**src/rtl/freq_meter_pkg.sv**
```systemverilog
// Shared types and constants for the gated frequency meter.
package freq_meter_pkg;

    typedef enum logic [1:0] {
        IDLE  = 2'd0,
        COUNT = 2'd1,
        LATCH = 2'd2
    } state_t;

    localparam logic [3:0] BCD_MAX = 4'd9;
    localparam int         BCD_W   = 4;

endpackage

```
**src/rtl/freq_meter_if.sv**
```systemverilog
// Measurement bus: measured signal and enable in, latched BCD result out.
interface freq_meter_if
    import freq_meter_pkg::*;
#(
    parameter int DIGITS = 4
) ();

    logic                      sig_in;
    logic                      enable;
    logic [BCD_W*DIGITS-1:0]   bcd_out;
    logic                      valid;
    logic                      overflow;

    modport master (
        output sig_in,
        output enable,
        input  bcd_out,
        input  valid,
        input  overflow
    );

    modport slave (
        input  sig_in,
        input  enable,
        output bcd_out,
        output valid,
        output overflow
    );

endinterface

```
**src/rtl/bcd_digit.sv**
```systemverilog
// One decimal digit of the accumulator; wraps 9->0 and ripples carry to the next digit.
module bcd_digit
    import freq_meter_pkg::*;
(
    input  logic             clk,
    input  logic             reset,
    input  logic             clear,
    input  logic             cin,
    output logic [BCD_W-1:0] digit,
    output logic             cout
);

    assign cout = cin && (digit == BCD_MAX);

    always_ff @(posedge clk or negedge reset) begin
        if (!reset) begin
            digit <= '0;
        end else if (clear) begin
            digit <= '0;
        end else if (cin) begin
            digit <= (digit == BCD_MAX) ? '0 : digit + 1'b1;
        end
    end

endmodule

```
**src/rtl/freq_meter.sv**
```systemverilog
// Gated frequency meter: counts sig_in rising edges over GATE_CYCLES clocks,
// reports the count as packed BCD with a one-cycle valid strobe.
module freq_meter
    import freq_meter_pkg::*;
#(
    parameter int GATE_CYCLES = 50_000_000,
    parameter int DIGITS      = 4
) (
    input  logic        clk,
    input  logic        reset,
    freq_meter_if.slave bus
);

    localparam int               CNT_W     = $clog2(GATE_CYCLES);
    localparam logic [CNT_W-1:0] GATE_LAST = CNT_W'(GATE_CYCLES - 1);

    state_t                  state;
    logic [CNT_W-1:0]        gate_cnt;
    logic                    ovf_flag;
    logic                    sig_p0, sig_p1, sig_p2;
    logic                    rise;
    logic                    all_nines;
    logic                    inc;
    logic                    clear;
    logic [DIGITS:0]         carry;
    logic [BCD_W*DIGITS-1:0] acc;

    // Input stage: two-flop synchronizer plus one delay flop for edge detection
    always_ff @(posedge clk or negedge reset) begin
        if (!reset) begin
            sig_p0 <= 1'b0;
            sig_p1 <= 1'b0;
            sig_p2 <= 1'b0;
        end else begin
            sig_p0 <= bus.sig_in;
            sig_p1 <= sig_p0;
            sig_p2 <= sig_p1;
        end
    end

    assign rise = sig_p1 && !sig_p2;

    always_comb begin
        all_nines = 1'b1;
        for (int i = 0; i < DIGITS; i++) begin
            if (acc[i*BCD_W +: BCD_W] != BCD_MAX) all_nines = 1'b0;
        end
    end

    // Saturate at full scale: an edge on all 9s is recorded as overflow, not counted
    assign inc      = (state == COUNT) && rise && !all_nines;
    assign clear    = (state != COUNT);
    assign carry[0] = inc;

    for (genvar g = 0; g < DIGITS; g++) begin : g_digit
        bcd_digit u_digit (
            .clk   (clk),
            .reset (reset),
            .clear (clear),
            .cin   (carry[g]),
            .digit (acc[g*BCD_W +: BCD_W]),
            .cout  (carry[g+1])
        );
    end

    wire carry_unused = carry[DIGITS];

    // Control stage: gate window sequencing and registered result outputs
    always_ff @(posedge clk or negedge reset) begin
        if (!reset) begin
            state        <= IDLE;
            gate_cnt     <= '0;
            ovf_flag     <= 1'b0;
            bus.bcd_out  <= '0;
            bus.valid    <= 1'b0;
            bus.overflow <= 1'b0;
        end else begin
            bus.valid <= 1'b0;
            case (state)
                IDLE: begin
                    gate_cnt <= '0;
                    ovf_flag <= 1'b0;
                    if (bus.enable) state <= COUNT;
                end
                COUNT: begin
                    if (rise && all_nines) ovf_flag <= 1'b1;
                    if (gate_cnt == GATE_LAST) begin
                        gate_cnt <= '0;
                        state    <= LATCH;
                    end else begin
                        gate_cnt <= gate_cnt + 1'b1;
                    end
                end
                LATCH: begin
                    bus.bcd_out  <= acc;
                    bus.overflow <= ovf_flag;
                    bus.valid    <= 1'b1;
                    ovf_flag     <= 1'b0;
                    gate_cnt     <= '0;
                    state        <= bus.enable ? COUNT : IDLE;
                end
                default: state <= IDLE;
            endcase
        end
    end

endmodule

```
**src/flat_wrapper.sv**
```systemverilog
// flat-port wrapper written by rule: the top's interface ports become plain ports
module freq_meter_flat import freq_meter_pkg::*;
#(
    parameter int GATE_CYCLES = 50_000_000,
    parameter int DIGITS      = 4
)
  (clk, reset, bus_sig_in, bus_enable, bus_bcd_out, bus_valid, bus_overflow);
  freq_meter_if #(.DIGITS(DIGITS)) bus_i ();
  input  logic clk;
  input  logic reset;
  input wire logic [$bits(bus_i.sig_in)-1:0] bus_sig_in;
  input wire logic [$bits(bus_i.enable)-1:0] bus_enable;
  output wire logic [$bits(bus_i.bcd_out)-1:0] bus_bcd_out;
  output wire logic [$bits(bus_i.valid)-1:0] bus_valid;
  output wire logic [$bits(bus_i.overflow)-1:0] bus_overflow;
  assign bus_i.sig_in = bus_sig_in;
  assign bus_i.enable = bus_enable;
  assign bus_bcd_out = bus_i.bcd_out;
  assign bus_valid = bus_i.valid;
  assign bus_overflow = bus_i.overflow;
  freq_meter #(.GATE_CYCLES(GATE_CYCLES), .DIGITS(DIGITS)) u_core (.clk(clk), .reset(reset), .bus(bus_i));
endmodule
```
**config.mk**
```make
export PLATFORM = asap7
export DESIGN_NAME = freq_meter_flat
export DESIGN_NICKNAME = d
export VERILOG_FILES = /design/src/rtl/freq_meter_pkg.sv /design/src/rtl/freq_meter_if.sv /design/src/rtl/bcd_digit.sv /design/src/rtl/freq_meter.sv /design/src/flat_wrapper.sv
export SDC_FILE = /design/constraint.sdc
export NUM_CORES = 1
export LEC_CHECK = 0
export ABC_AREA = 1
export BUFFER_PORTS_ARGS = -buffer_cell BUFx2_ASAP7_75t_R
export CAP_MARGIN = 20
export CORE_ASPECT_RATIO = 0.5
export CORE_MARGIN = 1
export CORE_UTILIZATION = 40
export CORNER = BC
export CTS_CLUSTER_DIAMETER = 40
export CTS_CLUSTER_SIZE = 24
export DETAILED_ROUTE_END_ITERATION = 8
export HOLD_SLACK_MARGIN = 8.0
export PLACE_DENSITY = 0.69
export SLEW_MARGIN = 10
export SYNTH_ARGS = -nofsm -noshare
export SYNTH_HDL_FRONTEND = slang
export SYNTH_SLANG_ARGS = --single-unit
```
**constraint.sdc**
```tcl
# times in ps, capacitances in fF
create_clock -name clk -period 550 [get_ports clk]
set_input_delay 0 -clock clk [delete_from_list [all_inputs] [get_ports clk]]
set_output_delay 0 -clock clk [all_outputs]
set_load 1 [all_outputs]
```
==> results.cfg <==
[run_status]
status = complete, no violations

[global_route]
grt_busiest_layer = M2
m3_usage_pct = 11.82
grt_usage_pct = 5.960
grt_pass1_vias = 3416
grt_pass1_wl_mm = 1.562
grt_use_m4_pct = 1.603
use_m2_pct = 13.85
grt_max_degree = 67
grt.overflow.total = 0

[layout]
nets = 526
drive_above_1_share_pct = 21.44
final_cell_mix = 67 x NOR2x1, 66 x DFFASRHQNx1, 66 x TIEHIx1
antenna_cells = 0
syn2layout_area_growth_pct = 12.59
fin_util_pct = 46.02
layout_commonest_cell = NOR2x1

[cts]
clkTransAtPathRegs_ps = 18
numClockSinks = 66
cts_buffer_depth = 2
cts_tree = built
postCtsSetupRepairBufs = 0
cts-root-buf = BUFx4
cts_buffers = 9
htreeDepth = 3
insertion_delay_ps = 47
postCtsResizedCells = 0

[timing]
rsz0062_at_grt = false
clock.fmax_ghz = 3.464
fin_crit_ps = 288.7
finalSetupViolCount = 0
slew_viol_final = 0
max-slew-margin-rel_pct = 31.74
fin_crit_sh_pct = 52.49
fin_skew_ps = 2.936
tns_ps = 0
hold_viol = 0
worstMarginPinSlew_ps = 218.4

[setup_path]
critical_path.max_fanout = 35
cp-end-kind = flip-flop
r2r_slack_ps = 261
timing.rr.start = u_core.state[0]
crit_slowest_cell = NOR2x1
path_delay_family = simple AND/OR/NAND/NOR gates
worstPathArrival_ps = 323
rr_worst_depth = 4
critPathMaxStageDelay_ps = 101
crit_buf_inv = 1
worstPathCellList = INVx1, NOR2x1, NAND2x1, OA21x2
reg2reg_to = u_core.bus.bcd_out[2]
startpoint_type = flip-flop
critical_path_class = flip-flop to flip-flop
cp.required_ps = 584

[power]
internal_power_mw = 0.2318
powerDensity_nw_per_um2 = 5772
pwr-share-comb_pct = 21.8
cellLeakagePower_nw = 31.32
p_seq_share_pct = 41.5
ir_drop_mv = 1.646
clkPwrFrac_pct = 36.7
power_switching_mw = 0.1452
p_sw_share_pct = 38.50

[place]
gp_congestion = 0.5471
hpwl_um = 648.8
port_buffers = 21

[logic_synthesis]
synth_seq_cells = 66
syn-instance-count = 429
syn_area_um2 = 58.01
ys_async_sr_fraction_pct = 100.0
syn_avg_cell_area_um2 = 0.1352
synth-seq-area-share_pct = 43.13
ys.flop_type = DFFASRHQNx1
synth.yosys.warnings = 1
synth_cell_types = 34

[route]
wl_per_cell_um = 1.545
route.detailed.drc = 0
viasPerCell = 6.197
drtIter0Drc = 71
wl_m3_um = 444
dr_wl_m4_um = 59
routed_wirelength_um = 910
first_pass_iters = 4
wl_m2_um = 385
vias = 3650
ant_nets = 0

[die]
placementRows = 31
start_util_pct = 40.88
io_pins = 22
fp.dieW_um = 19.03
dieArea_um2 = 200.1
core_area_um2 = 141.9
dieHeight_um = 10.52

[worst_hold_path]
min_path_type = input pin to asynchronous set/reset pin

[flow_run]
maxCapViolations = 0
kinds of logic after synthesis:
kind of cell,Yosys count,share of synthesized area [%]
buf+inv,84,8.067
other cells,1,0.07540
simple gates,183,30.21
compound gates,84,15.48
xor+xnor,11,3.041
flops,66,43.13
metal layers:
| metal | share of wire (%) | vias up |
|---|---|---|
| M7 | 0 | - |
| M6 | 0 | 0 |
| M5 | 2.3 | 0 |
| M1 | - | 1464 |
| M4 | 6.5 | 22 |
| M2 | 42 | 2032 |
| M3 | 49 | 132 |
how the worst max path moves through the flow:
stage / start / to / slack (ps) / cells past startpoint
after floorplan: u_core.g_digit[1].u_digit.digit[0] / u_core.g_digit[3].u_digit.digit[1] / 344 / 9
after CTS: u_core.state[0] / u_core.bus.bcd_out[2] / 261 / 4
final: u_core.state[0] / u_core.bus.bcd_out[2] / 261 / 4
after global routing: u_core.state[0] / u_core.bus.bcd_out[9] / 251 / 4
after global placement: u_core.state[0] / u_core.bus.bcd_out[9] / 270 / 4
after detailed placement: u_core.state[0] / u_core.bus.bcd_out[2] / 263 / 4
worst register-to-register path, stage delays in order (launching register included):
cell         delay [ps]
DFFASRHQNx1          68
INVx1                48
NOR2x1              103
NAND2x1              38
OA21x2               19
layout make-up:
type,count,area (µm²)
fill,747,76.60
clock inverter,5,0.4374
inverter,70,3.310
timing repair buffer,31,2.260
multi-input combinational,278,28.27
tie,66,2.887
tap,62,1.808
clock buffer,11,1.327
sequential,66,25.02
metrics by stage:
stage	setup slack (ps)	cell area [µm²]	power (mW)	hold slack, ps	std cells
floorplan	343.9	60.86	0.2299	-16.90	494
global route	251.4	65.32	0.3902	9.979	589
detailed placement	262.9	62.83	0.2404	1.219	563
finish	261.3	65.32	0.3770	7.718	589
global placement	270.0	62.83	0.2397	1.151	563
CTS	261.1	65.32	0.3790	8.250	589
power by group through the flow:
stage                     registers (mW)  logic (mW)  clock network, mW
after floorplan                    0.157      0.0729                  0
after global placement             0.160      0.0800                  0
after detailed placement           0.160      0.0804                  0
after CTS                          0.157      0.0823              0.140
after global routing               0.157      0.0872              0.146
final                              0.157      0.0822              0.138
flip-flops by register name, summed over array words and instances (netlist names):
register,cells
u_core.gate_cnt,26
u_core.bus.bcd_out,16
u_core.g_digit.u_digit.digit,16
u_core.state,2
u_core.bus.overflow,1
u_core.bus.valid,1
u_core.ovf_flag,1
u_core.sig_p0,1
u_core.sig_p1,1
u_core.sig_p2,1
synthesized netlist by cell type, types with 2 or more instances:
cell type     n  share of area (%)
NOR2x1       67                 10
AOI21x1      14                2.8
AND2x2       20                3.0
AND4x1        4               0.70
INVx1        60                4.5
NAND3x1       8                2.2
INVx2         5               0.50
BUFx6f        2               0.50
AND3x1       13                2.0
NAND2x1      50                7.5
INVx3         4               0.50
AO32x1        2               0.40
OAI21x1      20                4.0
OR4x1         7                1.2
BUFx2        10                1.3
XOR2x2       10                2.8
NAND2x2       6                1.5
DFFASRHQNx1  66                 43
AOI211x1      2               0.60
OA21x2       12                2.1
NOR2x2        5                1.3
AO21x1       30                4.5
repair_timing:
| action | 4_1_cts | 5_1_grt |
|---|---|---|
| hold endpoints to repair | 69 | 0 |
| endpoints found under the setup margin | 0 | 0 |
| hold buffers | 10 | 0 |
(Power assumes the default switching activity.)
